==> config.mk <==
export PLATFORM = ihp-sg13g2
export DESIGN_NAME = led_fader
export DESIGN_NICKNAME = d
export VERILOG_FILES = /design/src/rtl/led_fader_pkg.sv /design/src/rtl/led_fader_pwm_core.sv /design/src/rtl/led_fader.sv
export SDC_FILE = /design/constraint.sdc
export NUM_CORES = 1
export LEC_CHECK = 0
export BUFFER_PORTS_ARGS = -buffer_cell sg13g2_buf_4
export CORE_MARGIN = 22
export CORE_UTILIZATION = 60
export DETAILED_ROUTE_END_ITERATION = 6
export HOLD_SLACK_MARGIN = 0.06
export PLACE_DENSITY = 0.8
export SLEW_MARGIN = 20
export SYNTH_ARGS = -nofsm -noshare
export SYNTH_HDL_FRONTEND = slang
export SYNTH_HIERARCHICAL = 1
export SYNTH_SLANG_ARGS = --single-unit
==> constraint.sdc <==
create_clock -name clk -period 1.5 [get_ports clk]
set_input_delay 0.15 -clock clk [delete_from_list [all_inputs] [get_ports clk]]
set_output_delay 0.15 -clock clk [all_outputs]
set_load 0.1 [all_outputs]
==> src/rtl/led_fader_pkg.sv <==
// Shared types and elaboration-time helpers for the LED fader.
//   fader_state_t  : fade FSM encoding
//   clog2          : ceiling log2
//   counter_width  : clog2 with a one-bit floor, for prescaler widths
//   slot_clks      : clocks per PWM slot, at least 1
//   step_clks      : clocks per duty step during a fade, at least 1
package led_fader_pkg;

  typedef enum logic [1:0] {
    StOff,
    StRise,
    StOn,
    StFall
  } fader_state_t;

  function automatic int unsigned clog2(input int unsigned value);
    int unsigned result = 0;
    for (int i = 0; i < 32; i++) begin
      if ((64'd1 << i) < 64'(value)) result = i + 1;
    end
    return result;
  endfunction

  function automatic int unsigned counter_width(input int unsigned count);
    int unsigned w = clog2(count);
    return (w == 0) ? 1 : w;
  endfunction

  function automatic int unsigned slot_clks(input int unsigned clk_freq_khz,
                                            input int unsigned pwm_freq_hz,
                                            input int unsigned duty_w);
    longint unsigned num = 64'(clk_freq_khz) * 64'd1000;
    longint unsigned den = 64'(pwm_freq_hz) << duty_w;
    longint unsigned q   = num / den;
    return (q == 0) ? 1 : 32'(q);
  endfunction

  function automatic int unsigned step_clks(input int unsigned fade_ms,
                                            input int unsigned clk_freq_khz,
                                            input int unsigned duty_w);
    longint unsigned max_duty = (64'd1 << duty_w) - 64'd1;
    longint unsigned q        = (64'(fade_ms) * 64'(clk_freq_khz)) / max_duty;
    return (q == 0) ? 1 : 32'(q);
  endfunction

endpackage

==> src/rtl/led_fader_pwm_core.sv <==
// PWM generator: free-running slot prescaler and slot counter, compared
// against the requested duty to produce a registered pin drive.
//   clk, rst : clock, synchronous active-high reset
//   duty     : duty level, 0 = always low, all-ones = always high
//   en       : output enable, 0 forces pwm_out low
//   pwm_out  : registered PWM output
module led_pwm_core
  import led_fader_pkg::*;
#(
  parameter int unsigned DUTY_W    = 8,
  parameter int unsigned SLOT_CLKS = 1
) (
  input  logic              clk,
  input  logic              rst,
  input  logic [DUTY_W-1:0] duty,
  input  logic              en,
  output logic              pwm_out
);

  localparam int unsigned       PreW    = counter_width(SLOT_CLKS);
  localparam logic [PreW-1:0]   PreLast = PreW'(SLOT_CLKS - 1);
  localparam logic [DUTY_W-1:0] MaxDuty = '1;

  logic [PreW-1:0]   pre_q, pre_d;
  logic [DUTY_W-1:0] slot_q, slot_d;
  logic              pwm_q, pwm_d;

  always_comb begin
    pre_d  = pre_q + 1'b1;
    slot_d = slot_q;
    if (pre_q == PreLast) begin
      pre_d  = '0;
      slot_d = slot_q + 1'b1;
    end
    // Full duty is forced high so there is no one-slot gap at the frame end.
    pwm_d = en & ((duty == MaxDuty) | (slot_q < duty));
  end

  always_ff @(posedge clk) begin
    if (rst) begin
      pre_q  <= '0;
      slot_q <= '0;
      pwm_q  <= 1'b0;
    end else begin
      pre_q  <= pre_d;
      slot_q <= slot_d;
      pwm_q  <= pwm_d;
    end
  end

  assign pwm_out = pwm_q;

endmodule

==> src/rtl/led_fader.sv <==
// LED fader: ramps the PWM duty linearly towards full on while led_req is
// high and towards off while it is low, and drives the LED pin with PWM.
//   clk, rst : clock, synchronous active-high reset
//   led_req  : on request from the blinker
//   en       : output enable; 0 forces pwm_out low, the fade keeps running
//   pwm_out  : registered PWM pin drive
//   duty     : current duty level (registered)
//   busy     : high while a fade is in progress
module led_fader
  import led_fader_pkg::*;
#(
  parameter int unsigned CLK_FREQ_KHz = 50000,
  parameter int unsigned PWM_FREQ_Hz  = 1000,
  parameter int unsigned DUTY_W       = 8,
  parameter int unsigned FADE_MS      = 250
) (
  input  logic              clk,
  input  logic              rst,
  input  logic              led_req,
  input  logic              en,
  output logic              pwm_out,
  output logic [DUTY_W-1:0] duty,
  output logic              busy
);

  localparam int unsigned       SlotClks = slot_clks(CLK_FREQ_KHz, PWM_FREQ_Hz, DUTY_W);
  localparam int unsigned       StepClks = step_clks(FADE_MS, CLK_FREQ_KHz, DUTY_W);
  localparam int unsigned       StepW    = counter_width(StepClks);
  localparam logic [StepW-1:0]  StepLast = StepW'(StepClks - 1);
  localparam logic [DUTY_W-1:0] MaxDuty  = '1;

  fader_state_t      state_q, state_d;
  logic [DUTY_W-1:0] duty_q, duty_d;
  logic [StepW-1:0]  step_q, step_d;
  logic              busy_q, busy_d;
  logic              step_tick;

  // The prescaler only leaves 0 in StRise/StFall, so a tick implies a ramp.
  assign step_tick = (step_q == StepLast);

  always_comb begin
    state_d = state_q;
    duty_d  = duty_q;
    step_d  = step_q;
    unique case (state_q)
      StOff: begin
        step_d = '0;
        if (led_req) state_d = StRise;
      end
      StRise: begin
        step_d = step_tick ? '0 : step_q + 1'b1;
        // A reversal holds duty and keeps the prescaler phase, so the
        // direction change is seamless; it wins over a coincident tick.
        if (!led_req) begin
          state_d = StFall;
        end else if (step_tick) begin
          if (duty_q != MaxDuty) duty_d = duty_q + 1'b1;
          if (duty_d == MaxDuty) begin
            state_d = StOn;
            step_d  = '0;
          end
        end
      end
      StOn: begin
        step_d = '0;
        if (!led_req) state_d = StFall;
      end
      StFall: begin
        step_d = step_tick ? '0 : step_q + 1'b1;
        if (led_req) begin
          state_d = StRise;
        end else if (step_tick) begin
          if (duty_q != '0) duty_d = duty_q - 1'b1;
          if (duty_d == '0) begin
            state_d = StOff;
            step_d  = '0;
          end
        end
      end
      default: begin
        state_d = StOff;
        step_d  = '0;
      end
    endcase
    busy_d = (state_d == StRise) || (state_d == StFall);
  end

  always_ff @(posedge clk) begin
    if (rst) begin
      state_q <= StOff;
      duty_q  <= '0;
      step_q  <= '0;
      busy_q  <= 1'b0;
    end else begin
      state_q <= state_d;
      duty_q  <= duty_d;
      step_q  <= step_d;
      busy_q  <= busy_d;
    end
  end

  led_pwm_core #(
    .DUTY_W   (DUTY_W),
    .SLOT_CLKS(SlotClks)
  ) u_pwm (
    .clk    (clk),
    .rst    (rst),
    .duty   (duty_q),
    .en     (en),
    .pwm_out(pwm_out)
  );

  assign duty = duty_q;
  assign busy = busy_q;

endmodule

==> results.py, run 1 <==
metrics = {
    "status": {
        "outcome": "finished clean",
    },
    "sta": {
        "timing_worst_slew_pin_value_ns": 0.3205,
        "finalSetupViolCount": 0,
        "achievable-frequency_mhz": 719.7,
        "finalWorstSetupSlack_ns": 0.1106,
        "max_fanout_violation_count": 0,
        "hold_violations": 0,
        "fin_skew_ns": 0.008018,
        "setup_repair_after_global_routing_missed_its_margin": "false",
        "post-route-min-period_ns": 1.389,
        "drv_slew": 0,
        "finalSetupTns_ns": 0,
        "timing.max_slew.rel_slack_pct": 87.22,
        "layout_worst_path_cycle_share_pct": 92.63,
    },
    "route": {
        "detail_route.wirelength_mm": 7.189,
        "wl_metal4_um": 168,
        "viasPerCell": 5.698,
        "dr.first_iter.drc_count": 74,
        "post_drt_wl_per_cell_um": 19.07,
        "drc": 0,
        "detailedRoute.firstPassIterationCount": 4,
        "route.vias.total": 2148,
        "wl_metal2_mm": 3.919,
        "final_antenna_net_count": 0,
        "route.metal3.wl_mm": 3.101,
    },
    "cells_and_area": {
        "antenna-diode-count": 0,
        "final_nets": 376,
        "stdcell_count": 377,
        "final_layout_size_suffix_gt1_share_pct": 10.61,
        "most_common_cell_after_layout_fill_and_taps_aside": "tiehi",
        "final_design_area_no_fill_um2": 5365,
        "areaGrowthSynthToFinish_pct": 16.60,
        "mostFrequentLayoutCells": "tiehi (43), nor2_1 (41), dfrbpq_1 (38), inv_1 (22), buf_4 (22)",
    },
    "run": {
        "drv.max_cap_violation_count": 0,
    },
    "clock_tree": {
        "postCtsResizedCells": 0,
        "clk_pin_slew_ns": 0.05,
        "clock_tree.buffer_depth": 2,
        "worst_skew_pair.late_latency_ns": 0.23,
        "clock-sinks": 43,
        "cts-root-buf": "buf_4",
        "clock_tree_from_tritoncts": "done",
        "numCtsBuffers": 9,
        "h-tree-depth": 3,
    },
    "die": {
        "io_pins": 14,
        "initial_core_util_pct": 63.34,
        "number_of_tap_instances": 0,
        "floorplan.rows": 22,
        "core_region_area_um2": 7265,
        "fp.dieW_um": 131.6,
        "die_h_um": 131.6,
        "die-area_um2": 17310,
    },
    "setup_path": {
        "critical_path_peak_fanout": 5,
        "timing_worst_setup_path_type": "reg2reg",
        "timing.critical_path.slowest_stage_cell": "nor4_1",
        "crit_family": "simple AND/OR/NAND/NOR gates",
        "delay_of_the_slowest_critical_path_stage_ns": 0.30,
        "worst-endpoint-required_ns": 1.61,
        "worstPathCellList": "and3_2 -> nand4_1 -> buf_2 -> buf_1 -> nor4_1 -> and3_1 -> nor4_2",
        "startpoint_type": "flip-flop",
        "end_kind": "flip-flop",
        "worst-path-buf-inv": 2,
        "worstPathArrival_ns": 1.50,
    },
    "logic_synthesis": {
        "avgSynthCellArea_um2": 15.65,
        "synth_area_leader_cell": "dfrbpq_1",
        "synth_cells": 294,
        "synth.lib_cells_used.distinct": 35,
        "ys_warn_count": 4,
        "synth_top_cell_area_share_pct": 45.78,
        "synth-seq-cells": 43,
        "ys_seq_area_share_pct": 45.78,
        "synth.top_cells.by_area": "dfrbpq_1 (46%), nor2_1 (6.5%), xor2_1 (6.0%)",
        "post_synth_instance_area_um2": 4601,
    },
    "place": {
        "placement.setup.worst_slack_ns": 0.1046,
        "place.port_buffers": 13,
        "placedInstanceArea_um2": 5160,
        "gp_routability_congestion": 0.4852,
        "placed_cells": 358,
        "dp_hpwl_mm": 5.369,
    },
    "global_routing": {
        "grt_pass1_wl_mm": 12.22,
        "pin_count_of_the_biggest_net_entering_global_routing": 9,
        "vias_in_the_first_global_route": 2175,
        "antenna_found_initial": 0,
        "congestion_overflow_gr": 0,
        "global_routing_usage_summed_across_all_routing_layers_pct": 6.074,
    },
    "power": {
        "cellLeakagePower_nw": 140.6,
        "power_mw": 2.199,
        "peak_supply_drop_mv": 3.327,
        "power.density_cell_area_nw_per_um2": 410.0,
    },
    "min_path": {
        "min-delay-path-class": "in2reg",
    },
}
-- stage by stage --
step / hold WS (ns) / util, %
3_3_place_gp: 0.2862 / 71.03
3_5_place_dp: 0.2909 / 71.03
6_report: 0.07734 / 73.85
2_1_floorplan: 0.2027 / -
5_1_grt: 0.06590 / 73.85
4_1_cts: 0.06178 / 73.40
-- final timing paths --
check	start	end	slack, ns	cells past startpoint
setup reg to reg	step_q[8]	duty[7]	0.11	7
hold / removal	en	u_pwm/pwm_out	0.08	3
hold reg to reg	u_pwm/pre_q[0]	u_pwm/pre_q[0]	0.30	1
setup / recovery	step_q[8]	duty[7]	0.11	7
-- cells in the mapped netlist --
cell / instances
xnor2_1: 11
dfrbpq_1: 43
and2_1: 5
a221oi_1: 8
or3_1: 3
a21oi_2: 1
nand3b_1: 2
nor2b_1: 6
a21oi_1: 13
nand4_1: 12
and3_2: 1
mux2_1: 1
and3_1: 2
nor4_2: 3
xor2_1: 19
nand2b_2: 1
nand3_1: 16
and4_1: 6
nor2_1: 41
nor3_2: 1
or2_2: 1
o21ai_1: 15
tiehi: 2
or4_1: 2
buf_4: 1
nand2_1: 14
or2_1: 5
a21o_1: 1
buf_2: 4
nor3_1: 13
nand2_2: 1
nor4_1: 8
buf_1: 6
nand2b_1: 9
inv_1: 17
-- flip-flops by register name, summed over array words and instances, names as in the netlist --
| register | cells |
|---|---|
| u_pwm/pwm_out | 1 |
| u_pwm/slot_q | 8 |
| step_q | 16 |
| state_q | 1 |
| duty | 8 |
| u_pwm/pre_q | 8 |
| busy | 1 |
-- layout make-up --
cell class | instances | area (um2)
clock inverters | 5 | 27.22
flip-flops and latches | 43 | 2116
tie cells | 43 | 312.1
clock buffers | 11 | 145.2
multi-input cells | 221 | 2293
repair buffers | 37 | 379.2
fillers | 342 | 1900
inverters | 17 | 92.53
-- worst reg2reg max path: stages (launching register included) --
cell      delay, ns
dfrbpq_1       0.23
and3_2         0.19
nand4_1        0.11
buf_2          0.12
buf_1          0.08
nor4_1         0.30
and3_1         0.21
nor4_2         0.04
-- logic make-up after synthesis --
logic type / after synthesis / synth area share, %
AND/OR/NAND/NOR: 152 / 31.35
flip-flops: 43 / 45.78
AO/OA/AOI/OAI: 38 / 8.636
XOR/XNOR: 30 / 9.464
buffers and inverters: 28 / 4.062
other: 2 / 0.3155
multiplexers: 1 / 0.3943
-- where the power goes --
part           total, mW  internal (mW)  switching [mW]
Sequential          1.58           1.56          0.0126
Combinational      0.107         0.0367          0.0703
Clock              0.516          0.246           0.270
Total               2.20           1.85           0.353
-- metal layers --
metal | vias up | GRT usage [%] | share of wire [%]
Metal1 | 1173 | - | -
Metal2 | 938 | 15.41 | 55
Metal3 | 37 | 9.596 | 43
Metal4 | 0 | 0 | 2.3
Metal5 | - | 0 | 0
-- what timing repair did --
action	in CTS	in global routing
endpoints found under the hold margin	0	3
setup buffers	0	2
endpoints found under the setup margin	0	4
hold buffers	0	1
(Power assumes the default switching activity.)
==> inputs of run 2 (changes only) <==
- CORE_ASPECT_RATIO: default -> 1.75
==> run 2 against run 1 <==
  * Register-to-register slack about the same
  * Critical path depth shrank 1
  * Clock power decreased by 3%
  * Fmax fell by 0.60%
  * First-iteration DRC count increased by 110%
  * Worst hold slack improved by 0.12 ns
  * Flip-flop and latch count unchanged
  * Non-clock buffer count up 1
  * Sequential share of layout area about the same
==> results.py, run 2 (synthesis results as in run 1) <==
metrics = {
    "route": {
        "drc": 0,
        "viasPerCell": 6.011,
        "wl_metal2_mm": 4.583,
        "route.vias.total": 2260,
        "route.metal3.wl_mm": 2.741,
        "detail_route.wirelength_mm": 7.669,
        "final_antenna_net_count": 0,
        "post_drt_wl_per_cell_um": 20.40,
        "top_signal_layer_used": "Metal4",
        "detailedRoute.firstPassIterationCount": 4,
        "wl_metal4_um": 344,
        "dr.first_iter.drc_count": 153,
    },
    "min_path": {
        "min-delay-path-class": "in2reg",
        "hp-start": "led_req",
        "hold-path-cell-count": 4,
        "timing.hold.worst_endpoint": "busy",
    },
    "setup_path": {
        "worst-path-buf-inv": 1,
        "worstPathArrival_ns": 1.50,
        "regToRegStartpoint": "step_q[6]",
        "path_common_cell": "nor4_2",
        "worst-endpoint-required_ns": 1.60,
        "crit_family": "simple AND/OR/NAND/NOR gates",
        "worstPathCellList": "nor2b_1 -> nand4_1 -> nor4_2 -> buf_1 -> a21oi_2 -> nor4_2",
        "critical_path_peak_fanout": 8,
        "worst-r2r-cell-count": 6,
        "startpoint_type": "flip-flop",
        "timing.critical_path.slowest_stage_cell": "nand4_1",
        "timing_worst_setup_path_type": "reg2reg",
        "end_kind": "flip-flop",
        "r2r_slack_ns": 0.10,
        "delay_of_the_slowest_critical_path_stage_ns": 0.28,
        "r2r-end": "duty[7]",
    },
    "die": {
        "number_of_tap_instances": 0,
        "die-area_um2": 17610,
        "initial_core_util_pct": 61.70,
        "core_region_area_um2": 7457,
        "die_h_um": 159.8,
        "io_pins": 14,
        "fp.dieW_um": 110.2,
        "floorplan.rows": 30,
    },
    "sta": {
        "setup_repair_after_global_routing_missed_its_margin": "false",
        "finalSetupTns_ns": 0,
        "hold_violations": 0,
        "timing_worst_slew_pin_value_ns": 0.3170,
        "achievable-frequency_mhz": 715.4,
        "layout_worst_path_cycle_share_pct": 93.19,
        "max_fanout_violation_count": 0,
        "post-route-min-period_ns": 1.398,
        "finalWorstSetupSlack_ns": 0.1022,
        "timing.max_slew.rel_slack_pct": 87.36,
        "finalSetupViolCount": 0,
        "fin_skew_ns": 0.008561,
        "hold-worst-slack_ns": 0.1925,
        "drv_slew": 0,
    },
    "cells_and_area": {
        "areaGrowthSynthToFinish_pct": 16.68,
        "largest_register_ffs": 16,
        "most_common_cell_after_layout_fill_and_taps_aside": "tiehi",
        "final_layout_size_suffix_gt1_share_pct": 10.11,
        "mostFrequentLayoutCells": "tiehi (43), nor2_1 (41), dfrbpq_1 (38), buf_4 (23), inv_1 (22)",
        "stdcell_count": 376,
        "fin_util_pct": 72.00,
        "num-fill-cells": 366,
        "multi_input_area_um2": 2293,
        "final-seq-area_um2": 2116,
        "antenna-diode-count": 0,
        "final_nets": 377,
        "max_flop_register": "step_q",
    },
    "place": {
        "placement.setup.worst_slack_ns": 0.1244,
        "gp_routability_congestion": 0.4883,
        "dp_hpwl_mm": 5.803,
        "place.port_buffers": 13,
        "placed_cells": 359,
    },
    "clock_tree": {
        "h-tree-depth": 3,
        "worst_skew_pair.late_latency_ns": 0.24,
        "clock-sinks": 43,
        "postCtsResizedCells": 0,
        "clock_tree.buffer_depth": 2,
        "clk_pin_slew_ns": 0.04,
        "cts-root-buf": "buf_4",
        "clock_tree_from_tritoncts": "done",
        "numCtsBuffers": 9,
    },
    "global_routing": {
        "antenna_found_initial": 0,
        "global_routing_usage_summed_across_all_routing_layers_pct": 6.466,
        "pin_count_of_the_biggest_net_entering_global_routing": 9,
        "vias_in_the_first_global_route": 2131,
        "grt_pass1_wl_mm": 12.76,
        "congestion_overflow_gr": 0,
    },
    "power": {
        "power.density_cell_area_nw_per_um2": 407.1,
        "peak_supply_drop_mv": 6.244,
        "cellLeakagePower_nw": 152.2,
    },
    "run": {
        "drv.max_cap_violation_count": 0,
    },
    "status": {
        "outcome": "finished clean",
    },
}
==> run 2: cell types whose count changed in the layout (fill, tap and decap cells not counted), sizes merged <==
cell         delta
buf             -2
dlygate4sd3     +1
==> run 2: per-layer routing <==
metal | GRT usage [%] | vias to the layer above
Metal1 | - | 1174
Metal2 | 19.55 | 1016
Metal3 | 7.706 | 70
Metal4 | 0.1906 | 0
Metal5 | 0 | -
==> run 2: repair_timing <==
item                                    in CTS  in global routing
hold endpoints to repair                     2                  1
setup buffers                                0                  1
hold buffers                                 1                  1
endpoints found under the setup margin       0                  3
==> run 2: where the power goes <==
part	internal, mW	total (mW)	switching [mW]
registers	1.56	1.58	0.0129
logic	0.0381	0.110	0.0718
clock network	0.230	0.498	0.268
==> run 2: worst reg2reg max path, stage delays in order, from the launching register on <==
cell and delay, ns:
dfrbpq_1 0.21, nor2b_1 0.15, nand4_1 0.28, nor4_2 0.19
buf_1 0.21, a21oi_2 0.11, nor4_2 0.12
==> run 2: worst max path at each step <==
stage | from | endpoint | slack [ns] | cells past startpoint
floorplan | duty[6] | busy | -0.01 | 5
global placement | step_q[8] | step_q[5] | 0.15 | 6
detailed placement | step_q[8] | step_q[11] | 0.12 | 6
CTS | step_q[8] | duty[7] | 0.1 | 6
global route | step_q[4] | duty[7] | 0.01 | 6
finish | step_q[6] | duty[7] | 0.10 | 6
==> run 2: area by class of cell <==
| type | count | area share (%) |
|---|---|---|
| tie cells | 43 | 5.813 |
| inverters | 17 | 1.724 |
| repair buffers | 38 | 7.401 |
| flip-flops and latches | 43 | 39.41 |
| clock inverters | 5 | 0.5069 |
| clock buffers | 9 | 2.433 |
| multi-input cells | 221 | 42.72 |
==> run 2: stage by stage <==
step | power, mW | area [um2]
2_1_floorplan | 1.674 | 4908
3_3_place_gp | 1.702 | 5164
3_5_place_dp | 1.703 | 5164
4_1_cts | 2.195 | 5338
5_1_grt | 2.255 | 5369
6_report | 2.186 | 5369
==> inputs of run 3 (changes only) <==
- CORE_MARGIN: 22 -> 24
==> run 3 against run 2 <==
  * Fmax up 1.0%
  * Clock skew down 0.0011 ns
  * Flip-flop and latch count unchanged
  * Wire length up 4.2%
  * Clock power up 4%
  * Worst hold slack better by 0.00097 ns
  * Total power up 0.95%
  * Critical path type unchanged
  * Critical endpoint is now duty[5]
==> results.py, run 3 (synthesis results as in run 1) <==
metrics = {
    "status": {
        "outcome": "finished clean",
    },
    "route": {
        "post_drt_wl_per_cell_um": 21.03,
        "drc": 0,
        "final_antenna_net_count": 0,
        "detail_route.wirelength_mm": 7.990,
        "route.vias.total": 2260,
        "dr.first_iter.drc_count": 200,
        "viasPerCell": 5.947,
        "detailedRoute.firstPassIterationCount": 4,
    },
    "clock_tree": {
        "clock_tree_from_tritoncts": "done",
        "numCtsBuffers": 9,
        "postCtsResizedCells": 0,
        "h-tree-depth": 3,
        "clock_tree.buffer_depth": 2,
        "clock-sinks": 43,
        "cts-root-buf": "buf_4",
        "clk_pin_slew_ns": 0.05,
        "worst_skew_pair.late_latency_ns": 0.23,
    },
    "die": {
        "io_pins": 14,
        "core_region_area_um2": 7209,
        "fp.dieW_um": 114.2,
        "initial_core_util_pct": 63.83,
        "number_of_tap_instances": 0,
        "die-area_um2": 18710,
        "die_h_um": 163.8,
        "floorplan.rows": 29,
    },
    "sta": {
        "setup_repair_after_global_routing_missed_its_margin": "false",
        "fin_skew_ns": 0.007456,
        "hold_violations": 0,
        "post-route-min-period_ns": 1.383,
        "finalSetupTns_ns": 0,
        "layout_worst_path_cycle_share_pct": 92.23,
        "timing_worst_slew_pin_value_ns": 0.3073,
        "max_fanout_violation_count": 0,
        "timing.max_slew.rel_slack_pct": 87.74,
        "finalSetupViolCount": 0,
        "drv_slew": 0,
        "achievable-frequency_mhz": 722.8,
    },
    "cells_and_area": {
        "most_common_cell_after_layout_fill_and_taps_aside": "tiehi",
        "final_nets": 379,
        "mostFrequentLayoutCells": "tiehi (43), nor2_1 (41), dfrbpq_1 (38), buf_4 (23), buf_1 (23)",
        "max_flop_register": "step_q",
        "final_layout_size_suffix_gt1_share_pct": 10.53,
        "largest_register_ffs": 16,
        "areaGrowthSynthToFinish_pct": 17.39,
        "num-fill-cells": 349,
        "antenna-diode-count": 0,
    },
    "power": {
        "power_mw": 2.206,
        "cellLeakagePower_nw": 132.6,
        "peak_supply_drop_mv": 3.753,
        "power.density_cell_area_nw_per_um2": 408.5,
    },
    "min_path": {
        "timing.hold.worst_endpoint": "busy",
        "min-delay-path-class": "in2reg",
        "hp-start": "led_req",
        "hold-path-cell-count": 4,
    },
    "setup_path": {
        "r2r-end": "duty[5]",
        "end_kind": "flip-flop",
        "worstPathArrival_ns": 1.46,
        "regToRegStartpoint": "step_q[8]",
        "timing.critical_path.slowest_stage_cell": "dfrbpq_1",
        "worst-endpoint-required_ns": 1.58,
        "r2r_slack_ns": 0.12,
        "worstPathCellList": "and3_2 -> nand4_1 -> buf_4 -> nor4_2 -> buf_1 -> o21ai_1 -> a221oi_1",
        "timing_worst_setup_path_type": "reg2reg",
        "worst-r2r-cell-count": 7,
        "startpoint_type": "flip-flop",
        "critical_path_peak_fanout": 8,
        "delay_of_the_slowest_critical_path_stage_ns": 0.23,
    },
    "global_routing": {
        "antenna_found_initial": 0,
        "grt_pass1_wl_mm": 13.03,
        "pin_count_of_the_biggest_net_entering_global_routing": 9,
        "vias_in_the_first_global_route": 2167,
        "global_routing_usage_summed_across_all_routing_layers_pct": 6.377,
        "congestion_overflow_gr": 0,
    },
    "place": {
        "gp_routability_congestion": 0.4472,
        "dp_hpwl_mm": 6.082,
        "place.port_buffers": 13,
    },
    "run": {
        "drv.max_cap_violation_count": 0,
    },
}
==> run 3: cell types whose count changed in the layout (fill, tap and decap cells not counted) <==
cell	before	now
buf_2	1	3
buf_1	21	23
==> run 3: worst max-delay path by stage <==
| stage | start | endpoint |
|---|---|---|
| floorplan | duty[6] | busy |
| global placement | step_q[8] | step_q[5] |
| detailed placement | step_q[8] | duty[5] |
| CTS | step_q[8] | duty[5] |
| global route | step_q[8] | duty[5] |
| finish | step_q[8] | duty[5] |
==> run 3: worst max-delay path: cells and delay by family, from the launching register on <==
family | cells | cell delay [ns]
and+or+nand+nor | 3 | 0.44
AOI/OAI and AO/OA | 2 | 0.24
DFF | 1 | 0.23
buffers and inverters | 2 | 0.32
==> run 3: through the flow <==
stage                     std cells  hold slack (ns)  area (um2)  setup slack [ns]  utilization (%)
after floorplan                 335           0.2027        4908          -0.01335                -
after global placement          360           0.2856        5173            0.1380            71.76
after detailed placement        360           0.2889        5173           0.09213            71.76
after CTS                       377          0.06966        5362           0.07788            74.38
after global routing            380           0.1972        5401           0.01592            74.93
final                           380           0.1935        5401            0.1166            74.93
==> run 3: repair_timing <==
| item | in CTS | in global routing |
|---|---|---|
| hold buffers | 1 | 1 |
| setup buffers | 0 | 2 |
| hold endpoints to repair | 1 | 2 |
| endpoints found under the setup margin | 0 | 9 |
==> run 3: final cells by class <==
| cell class | instances | area [um2] | share of cell area [%] |
|---|---|---|---|
| Clock buffer | 11 | 145.2 | 2.687 |
| Clock inverter | 5 | 27.22 | 0.5039 |
| Inverter | 17 | 92.53 | 1.713 |
| Multi-Input combinational cell | 221 | 2293 | 42.46 |
| Sequential cell | 43 | 2116 | 39.17 |
| Tie cell | 43 | 312.1 | 5.778 |
| Timing Repair Buffer | 40 | 415.5 | 7.692 |
==> run 3: layer usage <==
layer | global-route usage [%] | wire length, um
Metal5 | 0 | 0
Metal4 | 0.5589 | 595
Metal3 | 7.190 | 2570
Metal2 | 19.21 | 4824
==> run 3: power breakdown <==
part	switching [mW]	internal (mW)
Sequential	0.0133	1.56
Combinational	0.0745	0.0381
Clock	0.271	0.246
